File: src/rtl/serial_bit_feeder_if.sv
// Bus bundle for serial_bit_feeder: load request side plus the serial bit stream
// that drives a downstream enabled flip-flop (sout -> D, sout_valid -> E).
interface serial_bit_feeder_if #(
    parameter int WIDTH = 8
);
    // Handshake: a word is accepted at a rising edge where start=1 and ready=1;
    // start while ready=0 is dropped (no queuing) and load_data is not sampled.
    logic             start;
    logic [WIDTH-1:0] load_data;
    logic             abort;
    logic             ready;
    logic             busy;
    logic             sout;
    logic             sout_valid;
    logic             done;

    modport master (
        output start, load_data, abort,
        input  ready, busy, sout, sout_valid, done
    );

    modport slave (
        input  start, load_data, abort,
        output ready, busy, sout, sout_valid, done
    );
endinterface

File: src/rtl/serial_bit_feeder.sv
// Parallel-in/serial-out feeder: emits a WIDTH-bit word one bit per clock with a
// qualifying valid. Define PARITY_EN to append an even-parity bit after the data.
module serial_bit_feeder #(
    parameter int WIDTH     = 8,
    parameter bit MSB_FIRST = 1'b1
) (
    input  logic                 clk_i,
    input  logic                 rst_i,
    serial_bit_feeder_if.slave   bus,
    output logic [1:0]           state_dbg_o
);
    localparam int CNT_W = $clog2(WIDTH);
    localparam logic [CNT_W-1:0] LAST_CNT = CNT_W'(WIDTH - 1);

`ifdef PARITY_EN
    typedef enum logic [1:0] {
        ST_IDLE   = 2'd0,
        ST_SHIFT  = 2'd1,
        ST_PARITY = 2'd2,
        ST_DONE   = 2'd3
    } state_e;
`else
    typedef enum logic [1:0] {
        ST_IDLE   = 2'd0,
        ST_SHIFT  = 2'd1,
        ST_DONE   = 2'd3
    } state_e;
`endif

    state_e           state_q, state_d;
    logic [WIDTH-1:0] shift_q, shift_d;
    logic [CNT_W-1:0] cnt_q, cnt_d;
`ifdef PARITY_EN
    logic             par_q, par_d;
`endif
    logic             sout_d;

    logic             ready_q, busy_q, sout_q, valid_q, done_q;

    always_comb begin
        state_d = state_q;
        shift_d = shift_q;
        cnt_d   = cnt_q;
`ifdef PARITY_EN
        par_d   = par_q;
`endif
        sout_d  = 1'b0;

        case (state_q)
            ST_IDLE: begin
                if (bus.start) begin
                    state_d = ST_SHIFT;
                    shift_d = bus.load_data;
                    cnt_d   = '0;
`ifdef PARITY_EN
                    par_d   = ^bus.load_data;
`endif
                end
            end
            ST_SHIFT: begin
                // Abort outranks the end-of-word transition.
                if (bus.abort) begin
                    state_d = ST_IDLE;
                    shift_d = '0;
                    cnt_d   = '0;
                end else begin
                    shift_d = MSB_FIRST ? {shift_q[WIDTH-2:0], 1'b0}
                                        : {1'b0, shift_q[WIDTH-1:1]};
                    if (cnt_q == LAST_CNT) begin
                        cnt_d = '0;
`ifdef PARITY_EN
                        state_d = ST_PARITY;
`else
                        state_d = ST_DONE;
`endif
                    end else begin
                        cnt_d = cnt_q + 1'b1;
                    end
                end
            end
`ifdef PARITY_EN
            ST_PARITY: begin
                state_d = bus.abort ? ST_IDLE : ST_DONE;
            end
`endif
            ST_DONE: begin
                state_d = ST_IDLE;
            end
            default: begin
                state_d = ST_IDLE;
            end
        endcase

        // Outputs are registered, so they are decoded from the next-state values.
        case (state_d)
            ST_SHIFT:  sout_d = MSB_FIRST ? shift_d[WIDTH-1] : shift_d[0];
`ifdef PARITY_EN
            ST_PARITY: sout_d = par_d;
`endif
            default:   sout_d = 1'b0;
        endcase
    end

    always_ff @(posedge clk_i or posedge rst_i) begin
        if (rst_i) begin
            state_q <= ST_IDLE;
            shift_q <= '0;
            cnt_q   <= '0;
`ifdef PARITY_EN
            par_q   <= 1'b0;
`endif
            ready_q <= 1'b1;
            busy_q  <= 1'b0;
            sout_q  <= 1'b0;
            valid_q <= 1'b0;
            done_q  <= 1'b0;
        end else begin
            state_q <= state_d;
            shift_q <= shift_d;
            cnt_q   <= cnt_d;
`ifdef PARITY_EN
            par_q   <= par_d;
            busy_q  <= (state_d == ST_SHIFT) || (state_d == ST_PARITY);
            valid_q <= (state_d == ST_SHIFT) || (state_d == ST_PARITY);
`else
            busy_q  <= (state_d == ST_SHIFT);
            valid_q <= (state_d == ST_SHIFT);
`endif
            ready_q <= (state_d == ST_IDLE);
            done_q  <= (state_d == ST_DONE);
            sout_q  <= sout_d;
        end
    end

    assign bus.ready      = ready_q;
    assign bus.busy       = busy_q;
    assign bus.sout       = sout_q;
    assign bus.sout_valid = valid_q;
    assign bus.done       = done_q;
    assign state_dbg_o    = state_q;
endmodule

File: src/flat_wrapper.sv
// flat-port wrapper written by rule: the top's interface ports become plain ports
module serial_bit_feeder_flat 
#(
    parameter int WIDTH     = 8,
    parameter bit MSB_FIRST = 1'b1
)
  (clk_i, rst_i, state_dbg_o, bus_start, bus_load_data, bus_abort, bus_ready, bus_busy, bus_sout, bus_sout_valid, bus_done);
  serial_bit_feeder_if #(.WIDTH(WIDTH)) bus_i ();
  input  logic clk_i;
  input  logic rst_i;
  output logic [1:0] state_dbg_o;
  input wire logic [$bits(bus_i.start)-1:0] bus_start;
  input wire logic [$bits(bus_i.load_data)-1:0] bus_load_data;
  input wire logic [$bits(bus_i.abort)-1:0] bus_abort;
  output wire logic [$bits(bus_i.ready)-1:0] bus_ready;
  output wire logic [$bits(bus_i.busy)-1:0] bus_busy;
  output wire logic [$bits(bus_i.sout)-1:0] bus_sout;
  output wire logic [$bits(bus_i.sout_valid)-1:0] bus_sout_valid;
  output wire logic [$bits(bus_i.done)-1:0] bus_done;
  assign bus_i.start = bus_start;
  assign bus_i.load_data = bus_load_data;
  assign bus_i.abort = bus_abort;
  assign bus_ready = bus_i.ready;
  assign bus_busy = bus_i.busy;
  assign bus_sout = bus_i.sout;
  assign bus_sout_valid = bus_i.sout_valid;
  assign bus_done = bus_i.done;
  serial_bit_feeder #(.WIDTH(WIDTH), .MSB_FIRST(MSB_FIRST)) u_core (.clk_i(clk_i), .rst_i(rst_i), .bus(bus_i), .state_dbg_o(state_dbg_o));
endmodule
File: config.mk
export PLATFORM = asap7
export DESIGN_NAME = serial_bit_feeder_flat
export DESIGN_NICKNAME = d
export VERILOG_FILES = /design/src/rtl/serial_bit_feeder_if.sv /design/src/rtl/serial_bit_feeder.sv /design/src/flat_wrapper.sv
export SDC_FILE = /design/constraint.sdc
export NUM_CORES = 1
export LEC_CHECK = 0
export BUFFER_PORTS_ARGS = -buffer_cell BUFx4_ASAP7_75t_R
export CAP_MARGIN = 25
export CORE_MARGIN = 0.75
export CORE_UTILIZATION = 50
export CORNER = WC
export CTS_BUF_LIST = BUFx8_ASAP7_75t_R
export CTS_CLUSTER_DIAMETER = 8
export DETAILED_ROUTE_END_ITERATION = 7
export PLACE_DENSITY = 0.75
export SLEW_MARGIN = 25
export SYNTH_ARGS = -nofsm -noshare
export SYNTH_HDL_FRONTEND = slang
export SYNTH_SLANG_ARGS = --single-unit
File: constraint.sdc
# times in ps, capacitances in fF
create_clock -name clk_i -period 390 [get_ports clk_i]
set_input_delay 78 -clock clk_i [delete_from_list [all_inputs] [get_ports clk_i]]
set_output_delay 78 -clock clk_i [all_outputs]
set_load 2 [all_outputs]
Word level (Yosys, flattened, before mapping) --
Index checks and enable logic that the tools add are counted.
Word-level totals: register bits after elaboration 17, input port bits 12, output and inout bits 7, word-level logic and storage cells 30
Operators by class: reductions and logical operators 4, mux-type cells 12, equal/unequal tests 5, add/sub/neg operators 1
Operators by type and width (number):
- 8-bit two-way mux | 2
- 8-bit case mux with 2 select lines | 1
- 3-bit two-way mux | 3
- 2-bit two-way mux | 3
- 3-bit case mux with 2 select lines | 1
- 2-bit by 1-bit == test with 1-bit output (second input constant) | 2
- 2-bit zero test | 2
- 2-bit case mux with 2 select lines | 1
- 3-bit by 1-bit adder with 3-bit output (second input constant) | 1
- 3-bit == test (second input constant) | 1
- 2-bit == test (second input constant) | 1
- 2-bit inequality test (second input constant) | 1
- 2-bit AND reduction | 1
- 2-bit nonzero test | 1
- 1-bit two-way mux | 1

Depth between registers and ports, before layout --
Gate-level depths: netlist (run 1).
depth after elaboration 6, depth in mapped cells 5

Worst setup path after synthesis (run 1) --
Ideal clock, no wire load.
path type register -> register, from reg u_core.state_q[0], in the netlist u_core.state_dbg_o[0], to reg u_core.shift_q[1], setup time 34.1 ps, slack 61.3 ps, clock period less this slack 328.7 ps, stages on the path, launching flop included 6, buffers on the path 1, arrival time 294.6 ps, path through DFFASRHQNx1 INVx5 AND3x2 BUFx6f AO221x1 OA21x2
On the way: word-level cells in the longest chain between the ends 3, elaborated cells between the ends (all ways) 6, classes of those cells eq/ne (2); mux (1); reduce/logical (3)
RTL lines:
- start, declared | line serial_bit_feeder.sv:30 | state_e state_q, state_d;
- start signal, assigned | line serial_bit_feeder.sv:118 | state_q <= state_d;
- 2-bit by 1-bit == test with 1-bit output or 2-bit zero test (tied branches) | line serial_bit_feeder.sv:49 | case (state_q)
- 2-bit nonzero test (no source line) or 2-bit inequality test (tied branches)
- 2-bit AND reduction (no source line)
- end signal, assigned | line serial_bit_feeder.sv:119 | shift_q <= shift_d;
- end, declared | line serial_bit_feeder.sv:31 | logic [WIDTH-1:0] shift_q, shift_d;
Several ways; a longest one is shown, not always the timed one. A chain may end at the register's enable or synchronous reset.

Worst setup path in the final report (run 1) --
from reg u_core.state_q[0], in the netlist u_core.state_dbg_o[0], to reg u_core.shift_q[3]
Same word-level chain as after synthesis.

==> results.json, run 1 <==
{
  "status": "finished, final reports clean",
  "core_area_um2": 22.1,
  "vias_per_cell": 5.42,
  "place_congestion": 0.478,
  "fillerInstances": 116,
  "critPathBufInv": 0,
  "grt_max_degree": 12,
  "die-area_um2": 40.2,
  "seqCellArea_um2": 6.07,
  "hold_viol": 0,
  "min_period_ps": 337,
  "vias": 769,
  "hold_buffers": 0,
  "path_clk_slew_ps": 19,
  "rsz0062_at_grt": "false",
  "cp.depth": 3,
  "yosysWarnings": 1,
  "initial_core_util_pct": 53.1,
  "setup_violations": 0,
  "htreeDepth": 1,
  "wirelength_um": 190,
  "critPathTopFamily": "flip-flops",
  "slew_viol_final": 0,
  "crit_arrival_ps": 369,
  "critPathSlowestCell": "DFFASRHQNx1",
  "ant_nets": 0,
  "rrSetupSlack_ps": 53,
  "dp_hpwl_um": 152,
  "worstSetupPathType": "register to register",
  "clock_path_buffers": 2,
  "peakVddDrop_mv": 3.00,
  "syn_inst": 76,
  "n_antenna_cell": 0,
  "worstReg2RegEnd": "u_core.shift_q[3]$_DFFE_PP0P_",
  "crit_fanout": 10,
  "layout.nets": 122,
  "rows": 17,
  "max_clock_freq_mhz": 2970,
  "ctsResizeCount": 0,
  "whs_ps": 53.9,
  "root_buffer": "BUFx8",
  "powerDensity_mw_per_mm2": 6780,
  "num_io_pins": 19,
  "grt_pass1_vias": 756,
  "drv_cap": 0,
  "fp.dieW_um": 6.34,
  "finalCritPeriodShare_pct": 86.4,
  "crit_path_start_kind": "register",
  "worstMarginPinSlew_ps": 115,
  "clock_skew_ps": 1.89,
  "synthDistinctLibCells": 26,
  "required_ps": 422,
  "grt-ovfl-total": 0,
  "wl_per_cell_um": 1.34,
  "first_pass_iters": 4,
  "reg2regPathDepth": 3,
  "syn-cell-area_um2": 11.7,
  "multi_input_area_um2": 4.32,
  "p_leak_uw": 0.142,
  "endpoint_kind": "register",
  "cts_setup_buffers": 0,
  "grt_pass1_wl_um": 323,
  "worstSkewPairLatency_ps": 61,
  "numClockSinks": 16,
  "crit_chain": "AND3x1 > AO221x1 > OA21x2",
  "finalSetupTns_ps": 0,
  "drc_errors": 0,
  "max_slew_margin_pct": 64.0,
  "grt_use_total_pct": 6.40,
  "hp-class": "input pin to asynchronous set/reset pin",
  "avgSynthCellArea_um2": 0.154,
  "numPortBuffers": 18,
  "drtIter0Drc": 18,
  "drive_gt1_share_pct": 37.0,
  "die_h_um": 6.34,
  "cts_tree": "built",
  "worstReg2RegStart": "u_core.state_dbg_o[0]$_DFF_PP0_",
  "cpPeakStageDelay_ps": 125,
  "synth_seq_cells": 16,
  "areaGrowthSynthToFinish_pct": 30.4,
  "cts_buffers": 3,
  "ys_seq_area_share_pct": 51.8
}
-- state kept, by name, summed over array words and instances (netlist names) --
signal / count
u_core.state_dbg_o: 2
u_core.shift_q: 8
u_core.bus.sout: 1
u_core.cnt_q: 3
u_core.bus.ready: 1
u_core.bus.sout_valid: 1
-- cells in the mapped netlist --
| master | number | area (µm²) |
|---|---|---|
| INVx1 | 12 | 0.525 |
| AO221x1 | 6 | 0.875 |
| BUFx3 | 1 | 0.0875 |
| TIEHIx1 | 1 | 0.0437 |
| OR2x2 | 1 | 0.0875 |
| NAND2x2 | 1 | 0.146 |
| OA22x2 | 1 | 0.146 |
| AOI21x1 | 1 | 0.117 |
| AND3x1 | 2 | 0.175 |
| OA21x2 | 9 | 0.919 |
| INVx5 | 1 | 0.102 |
| NOR2x1 | 4 | 0.350 |
| OAI22x1 | 2 | 0.292 |
| DFFASRHQNx1 | 16 | 6.07 |
| NAND2x1 | 1 | 0.0875 |
| BUFx2 | 2 | 0.146 |
| OAI21x1 | 3 | 0.350 |
| AND3x2 | 1 | 0.102 |
| INVx3 | 1 | 0.0729 |
| OR3x1 | 1 | 0.0875 |
| BUFx6f | 2 | 0.292 |
| AO22x1 | 1 | 0.131 |
| AO21x1 | 3 | 0.262 |
| INVx2 | 1 | 0.0583 |
| AND2x2 | 1 | 0.0875 |
| OR3x2 | 1 | 0.102 |
-- routing by layer --
layer  wire, µm  vias up  track usage [%]
M1            -      302                -
M2           62      408             12.7
M3           99       41             13.0
M4           15       18             1.87
M5           13        0             3.88
M6            0        0                0
M7            0        -                0
-- placed cells by master, fill, tap and decap left out, drive strengths merged, types with 2 or more instances in the layout --
master | netlist | final
BUF | 5 | 22
TIEHI | 1 | 16
OAI21 | 3 | 3
AO221 | 6 | 6
NOR2 | 4 | 4
OAI22 | 2 | 2
OA21 | 9 | 9
AND3 | 3 | 3
AO21 | 3 | 3
NAND2 | 2 | 2
OR3 | 2 | 2
DFFASRHQN | 16 | 16
INV | 15 | 15
-- worst max-delay path by stage --
| stage | slack (ps) | endpoint | start |
|---|---|---|---|
| final | 53 | u_core.shift_q[3]$_DFFE_PP0P_ | u_core.state_dbg_o[0]$_DFF_PP0_ |
| after floorplan | 61 | u_core.shift_q[1]$_DFFE_PP0P_ | u_core.state_dbg_o[0]$_DFF_PP0_ |
| after global routing | 40 | u_core.shift_q[1]$_DFFE_PP0P_ | u_core.state_dbg_o[0]$_DFF_PP0_ |
| after CTS | 53 | u_core.shift_q[1]$_DFFE_PP0P_ | u_core.state_dbg_o[0]$_DFF_PP0_ |
| after global placement | 56 | u_core.shift_q[6]$_DFFE_PP0P_ | u_core.state_dbg_o[0]$_DFF_PP0_ |
| after detailed placement | 55 | u_core.shift_q[3]$_DFFE_PP0P_ | u_core.state_dbg_o[0]$_DFF_PP0_ |
-- power breakdown --
part           internal [µW]  switching (µW)  leakage [µW]  total [µW]
clock network           20.4            11.0       0.00990        31.5
registers               38.1            5.04        0.0353        43.2
logic                   15.4            13.3        0.0964        28.9
total                   73.9            29.4         0.142         103
-- per-stage QoR --
stage | setup slack (ps) | area, µm² | cells | util, % | power, µW
final | 53.1 | 15.3 | 142 | 69.2 | 103
after CTS | 53.0 | 15.3 | 142 | 69.2 | 104
after floorplan | 61.3 | 12.4 | 91 | - | 66.4
after global placement | 56.0 | 14.7 | 139 | 66.8 | 72.2
after global routing | 39.7 | 15.3 | 142 | 69.2 | 108
after detailed placement | 55.2 | 14.7 | 139 | 66.8 | 72.6
-- worst register-to-register path, delay by kind of cell, from the launching register on --
kind	cells	stage delay, ps
DFF	1	125
AOI/OAI and AO/OA	2	92
and+or+nand+nor	1	92
-- area by class of cell --
cell class,count,share of cell area (%)
Clock buffer,3,3.44
Timing Repair Buffer,19,12.5
Multi-Input combinational cell,39,28.3
Tie cell,16,4.58
Inverter,15,4.97
Tap cell,34,6.49
Sequential cell,16,39.7
-- cell families (layout without fill, tap and decap cells) --
family,Yosys count,after routing,synth area share [%]
flops,16,16,51.8
simple gates,13,13,10.5
compound gates,26,26,26.4
buf+inv,20,37,11.0
other cells,1,16,0.374
Power figures use the tool's default switching activity.
==> run 2: changes to the inputs <==
==> constraint.sdc (replaced) <==
# times in ps, capacitances in fF
create_clock -name clk_i -period 420 [get_ports clk_i]
set_input_delay 84 -clock clk_i [delete_from_list [all_inputs] [get_ports clk_i]]
set_output_delay 84 -clock clk_i [all_outputs]
set_load 2 [all_outputs]
==> run 2 against run 1 <==
Net effect: critical endpoint is now state_dbg_o[1]; critical path depth shrank 1; combinational power down 7.6%; flip-flop and latch count unchanged.
==> results.json, run 2 (synthesis gave the netlist of run 1 again) <==
{
  "rows": 17,
  "vias": 796,
  "path_clk_slew_ps": 19,
  "max_slew_margin_pct": 63.3,
  "grt_pass1_wl_um": 331,
  "dp_slack_ps": 85.4,
  "worstSetupPathType": "register to output pin",
  "ant_nets": 0,
  "status": "finished, final reports clean",
  "n_antenna_cell": 0,
  "cts_tree": "built",
  "drv_cap": 0,
  "place_congestion": 0.478,
  "vias_per_cell": 5.61,
  "worstSkewPairLatency_ps": 61,
  "hp-class": "input pin to asynchronous set/reset pin",
  "finalCritPeriodShare_pct": 81.3,
  "grt_max_degree": 12,
  "layout.nets": 122,
  "crit_fanout": 7,
  "largest_register_ffs": 8,
  "final_core_util_pct": 69.2,
  "cts_setup_buffers": 0,
  "peakVddDrop_mv": 2.80,
  "fp.dieW_um": 6.34,
  "p_leak_uw": 0.142,
  "top_register": "u_core.shift_q",
  "clock_skew_ps": 1.75,
  "rsz0062_at_grt": "false",
  "wl_per_cell_um": 1.35,
  "clock_path_buffers": 2,
  "whs_ps": 60.5,
  "htreeDepth": 1,
  "hold_buffers": 0,
  "powerDensity_mw_per_mm2": 6310,
  "rrSetupSlack_ps": 81,
  "grt_use_total_pct": 6.56,
  "max_clock_freq_mhz": 2930,
  "wirelength_um": 192,
  "ctsResizeCount": 0,
  "numPortBuffers": 18,
  "core_area_um2": 22.1,
  "layout_commonest_cell": "BUFx4",
  "num_io_pins": 19,
  "setup_ws_ps": 78.7,
  "drtIter0Drc": 19,
  "fillerInstances": 122,
  "power_uw": 96.3,
  "crit_arrival_ps": 257,
  "hold_viol": 0,
  "finalSetupTns_ps": 0,
  "reg2regPathDepth": 3,
  "worstMarginPinSlew_ps": 117,
  "first_pass_iters": 2,
  "required_ps": 336,
  "die_h_um": 6.34,
  "areaGrowthSynthToFinish_pct": 30.4,
  "endpoint_kind": "output pin",
  "min_period_ps": 341,
  "drc_errors": 0,
  "slew_viol_final": 0,
  "crit_path_start_kind": "register",
  "die-area_um2": 40.2,
  "numClockSinks": 16,
  "drive_gt1_share_pct": 37.0,
  "root_buffer": "BUFx8",
  "initial_core_util_pct": 53.1,
  "setup_violations": 0,
  "final_cell_mix": "BUFx4 (18), DFFASRHQNx1 (16), TIEHIx1 (16)",
  "dp_hpwl_um": 151,
  "cts_buffers": 3,
  "grt-ovfl-total": 0,
  "grt_pass1_vias": 781
}
-- run 2: metal layers --
layer	wire, µm	track usage [%]	part of all wire [%]
M6	0	0	0
M3	96	13.2	50
M4	18	2.18	9.4
M7	0	0	0
M5	13	4.09	6.8
M2	64	12.8	33
-- run 2: cell type report --
cell class	count	area [µm²]	share of cell area [%]
Tie cell	16	0.700	4.58
Tap cell	34	0.991	6.49
Timing Repair Buffer	19	1.91	12.5
Multi-Input combinational cell	39	4.32	28.3
Inverter	15	0.758	4.97
Clock buffer	3	0.525	3.44
Sequential cell	16	6.07	39.7
-- run 2: final timing paths --
path / from / to
max: u_core.state_dbg_o[1]$_DFF_PP0_ / state_dbg_o[1]
min: rst_i / u_core.bus.sout$_DFF_PP0_
max reg2reg: u_core.state_dbg_o[0]$_DFF_PP0_ / u_core.shift_q[3]$_DFFE_PP0P_
min reg2reg: u_core.cnt_q[2]$_DFFE_PP0P_ / u_core.cnt_q[2]$_DFFE_PP0P_
max in group asynchronous: rst_i / u_core.shift_q[1]$_DFFE_PP0P_
min in group clk_i: bus_load_data[0] / u_core.shift_q[0]$_DFFE_PP0P_
-- run 2: stage by stage --
step / cell area [µm²] / std cells
6_report: 15.3 / 142
5_1_grt: 15.3 / 142
4_1_cts: 15.3 / 142
3_5_place_dp: 14.7 / 139
3_3_place_gp: 14.7 / 139
2_1_floorplan: 12.4 / 91
-- run 2: worst max-delay path, cell delays in order, from the launching register on --
cell and delay [ps]:
DFFASRHQNx1 130, INVx3 24, BUFx4 41
-- run 2: power by group --
part / internal, µW / switching [µW] / total [µW]
clock network: 19.0 / 10.4 / 29.4
registers: 35.4 / 4.74 / 40.2
logic: 14.3 / 12.3 / 26.7
==> run 3: changes to the inputs <==
--- a/config.mk
+++ b/config.mk
@@ -5,6 +5,7 @@
 export SDC_FILE = /design/constraint.sdc
 export NUM_CORES = 1
 export LEC_CHECK = 0
+export ABC_AREA = 1
 export BUFFER_PORTS_ARGS = -buffer_cell BUFx4_ASAP7_75t_R
 export CAP_MARGIN = 25
 export CORE_MARGIN = 0.75
@@ -13,7 +14,7 @@
 export CTS_BUF_LIST = BUFx8_ASAP7_75t_R
 export CTS_CLUSTER_DIAMETER = 8
 export DETAILED_ROUTE_END_ITERATION = 7
-export PLACE_DENSITY = 0.75
+export PLACE_DENSITY = 0.74
 export SLEW_MARGIN = 25
 export SYNTH_ARGS = -nofsm -noshare
 export SYNTH_HDL_FRONTEND = slang
==> constraint.sdc (replaced) <==
# times in ps, capacitances in fF
create_clock -name clk_i -period 350 [get_ports clk_i]
set_input_delay 70 -clock clk_i [delete_from_list [all_inputs] [get_ports clk_i]]
set_output_delay 70 -clock clk_i [all_outputs]
set_load 2 [all_outputs]
==> run 3 against run 2 <==
Net effect: synthesized cell count rose by 17%; combinational power rose by 23%; largest power group unchanged; first-iteration DRC count fell by 89%; global-route usage fell by 0.23 points; hold slack got worse by 12 ps; critical path depth did not move; largest cell class unchanged.
==> results.json, run 3 <==
{
  "status": "finished, final reports clean",
  "reg2regPathDepth": 4,
  "synth_seq_cells": 16,
  "wl_per_cell_um": 1.18,
  "p_int_uw": 86.0,
  "first_pass_iters": 2,
  "slew_viol_final": 0,
  "p_leak_uw": 0.166,
  "clock_skew_ps": 1.76,
  "yosys.area_share.xor_xnor_pct": 1.24,
  "numClockSinks": 16,
  "cts_tree": "built",
  "peakVddDrop_mv": 3.32,
  "synthArstFlopShare_pct": 100,
  "yosys.area.top_type_share_pct": 47.1,
  "rsz0062_at_grt": "false",
  "crit_path_start_kind": "register",
  "die-area_um2": 43.3,
  "yosysWarnings": 1,
  "finalSetupTns_ps": 0,
  "num_io_pins": 19,
  "layout.nets": 137,
  "clock_path_buffers": 2,
  "yosysMostFrequentCell": "DFFASRHQNx1",
  "crit_arrival_ps": 272,
  "ys_seq_area_share_pct": 47.1,
  "crit_fanout": 5,
  "core_area_um2": 24.4,
  "layout_commonest_cell": "BUFx4",
  "place_congestion": 0.474,
  "powerDensity_mw_per_mm2": 7220,
  "path_clk_slew_ps": 20,
  "worstSetupPathType": "register to output pin",
  "root_buffer": "BUFx8",
  "whs_endpoint": "u_core.shift_q[0]$_DFFE_PP0P_",
  "endpoint_kind": "output pin",
  "crit_chain": "INVx3 > BUFx4",
  "cpPeakStageDelay_ps": 127,
  "drive_gt1_share_pct": 33.9,
  "synth_top_cell_by_area": "DFFASRHQNx1",
  "syn-cell-area_um2": 12.9,
  "final_cell_mix": "BUFx4 (18), DFFASRHQNx1 (16), TIEHIx1 (16)",
  "synthDistinctLibCells": 21,
  "hold_start": "bus_load_data[0]",
  "max_slew_margin_pct": 55.1,
  "min_period_ps": 342,
  "fp.dieW_um": 6.58,
  "synth_compound_area_share_pct": 20.1,
  "numPortBuffers": 18,
  "top_register": "u_core.shift_q",
  "ys_dominant_reg_cell": "DFFASRHQNx1",
  "switchingPower_uw": 35.4,
  "grt_max_degree": 17,
  "combPwrFrac_pct": 27.1,
  "drc_errors": 0,
  "switching_share_pct": 29.1,
  "syn_inst": 89,
  "hold_depth": 2,
  "vias_per_cell": 5.08,
  "wirelength_um": 188,
  "worstReg2RegEnd": "u_core.state_dbg_o[0]$_DFF_PP0_",
  "hold_buffers": 0,
  "power_frac_seq_pct": 36.5,
  "grt_pass1_wl_um": 345,
  "initial_core_util_pct": 52.8,
  "grt_pass1_vias": 866,
  "drtIter0Drc": 2,
  "max_clock_freq_mhz": 2920,
  "synthSimpleGateAreaFrac_pct": 20.2,
  "critPathTopFamily": "flip-flops",
  "n_antenna_cell": 0,
  "worstReg2RegStart": "u_core.state_dbg_o[0]$_DFF_PP0_",
  "grt_use_total_pct": 6.33,
  "synth_fa_ha_area_share_pct": 0,
  "ant_nets": 0,
  "worstMarginPinSlew_ps": 144,
  "largest_register_ffs": 8,
  "vias": 813,
  "avgSynthCellArea_um2": 0.145,
  "clockPowerShare_pct": 36.5,
  "whs_ps": 48.9,
  "setup_violations": 0,
  "rows": 18,
  "hp-class": "input pin to register",
  "ctsResizeCount": 0,
  "finalCritPeriodShare_pct": 97.8,
  "htreeDepth": 1,
  "critPathBufInv": 2,
  "grt-ovfl-total": 0,
  "cts_setup_buffers": 0,
  "hold_viol": 0,
  "required_ps": 280,
  "dp_hpwl_um": 152,
  "worstSkewPairLatency_ps": 62,
  "cts_buffers": 3,
  "rrSetupSlack_ps": 38,
  "areaGrowthSynthToFinish_pct": 30.7,
  "synth_comb_area_leader": "simple AND/OR/NAND/NOR gates",
  "critPathSlowestCell": "DFFASRHQNx1",
  "synth_common_cells": "DFFASRHQNx1 (16), AOI21x1 (15), INVx1 (15), NAND2x1 (11), AND2x2 (8)",
  "synthTopCellsByArea": "DFFASRHQNx1 (47%), AOI21x1 (14%), NAND2x1 (7.5%)",
  "die_h_um": 6.58,
  "drv_cap": 0
}
-- run 3: stage by stage --
step                      setup slack (ps)  std cells  utilization (%)  power, µW  area, µm²
final                                 7.87        160             69.0        122       16.8
after detailed placement              37.5        156             66.1       78.1       16.1
after CTS                             6.81        160             69.0        122       16.8
after global placement                42.4        156             66.1       77.4       16.1
after global routing                  2.37        160             69.0        125       16.8
after floorplan                       34.9        104                -       69.6       13.5
-- run 3: kinds of logic after synthesis --
logic type	Yosys count
flops	16
compound gates	22
other cells	1
simple gates	26
buf+inv	23
xor+xnor	1
-- run 3: worst max-delay path by stage --
stage / start / to / slack, ps / cells past startpoint
floorplan: u_core.state_dbg_o[0]$_DFF_PP0_ / u_core.shift_q[2]$_DFFE_PP0P_ / 35 / 5
global placement: u_core.state_dbg_o[0]$_DFF_PP0_ / u_core.state_dbg_o[0]$_DFF_PP0_ / 42 / 4
detailed placement: u_core.state_dbg_o[0]$_DFF_PP0_ / u_core.bus.sout$_DFF_PP0_ / 38 / 4
CTS: u_core.state_dbg_o[1]$_DFF_PP0_ / state_dbg_o[1] / 7 / 2
global route: u_core.state_dbg_o[1]$_DFF_PP0_ / state_dbg_o[1] / 2 / 2
finish: u_core.state_dbg_o[1]$_DFF_PP0_ / state_dbg_o[1] / 8 / 2
-- run 3: power by group through the flow --
stage	clock [µW]	combinational (µW)	sequential, µW
2_1_floorplan	0	24.7	44.9
3_3_place_gp	0	32.6	44.8
3_5_place_dp	0	33.0	45.1
4_1_cts	44.2	33.1	44.4
5_1_grt	45.5	35.0	44.8
6_report	44.3	32.9	44.3
-- run 3: layout make-up --
class | count | area [µm²]
fillers | 126 | 7.57
multi-input cells | 49 | 5.37
well taps | 36 | 1.05
inverters | 18 | 0.889
clock buffers | 4 | 0.700
tie cells | 16 | 0.700
repair buffers | 21 | 2.07
flip-flops and latches | 16 | 6.07
-- run 3: layer usage --
| metal | GRT usage [%] | vias up | routed length, µm |
|---|---|---|---|
| M2 | 13.3 | 438 | 70 |
| M3 | 13.1 | 38 | 99 |
| M4 | 2.30 | 15 | 12 |
| M6 | 0 | 0 | 0 |
| M1 | - | 322 | - |
| M5 | 2.17 | 0 | 6 |
| M7 | 0 | - | 0 |
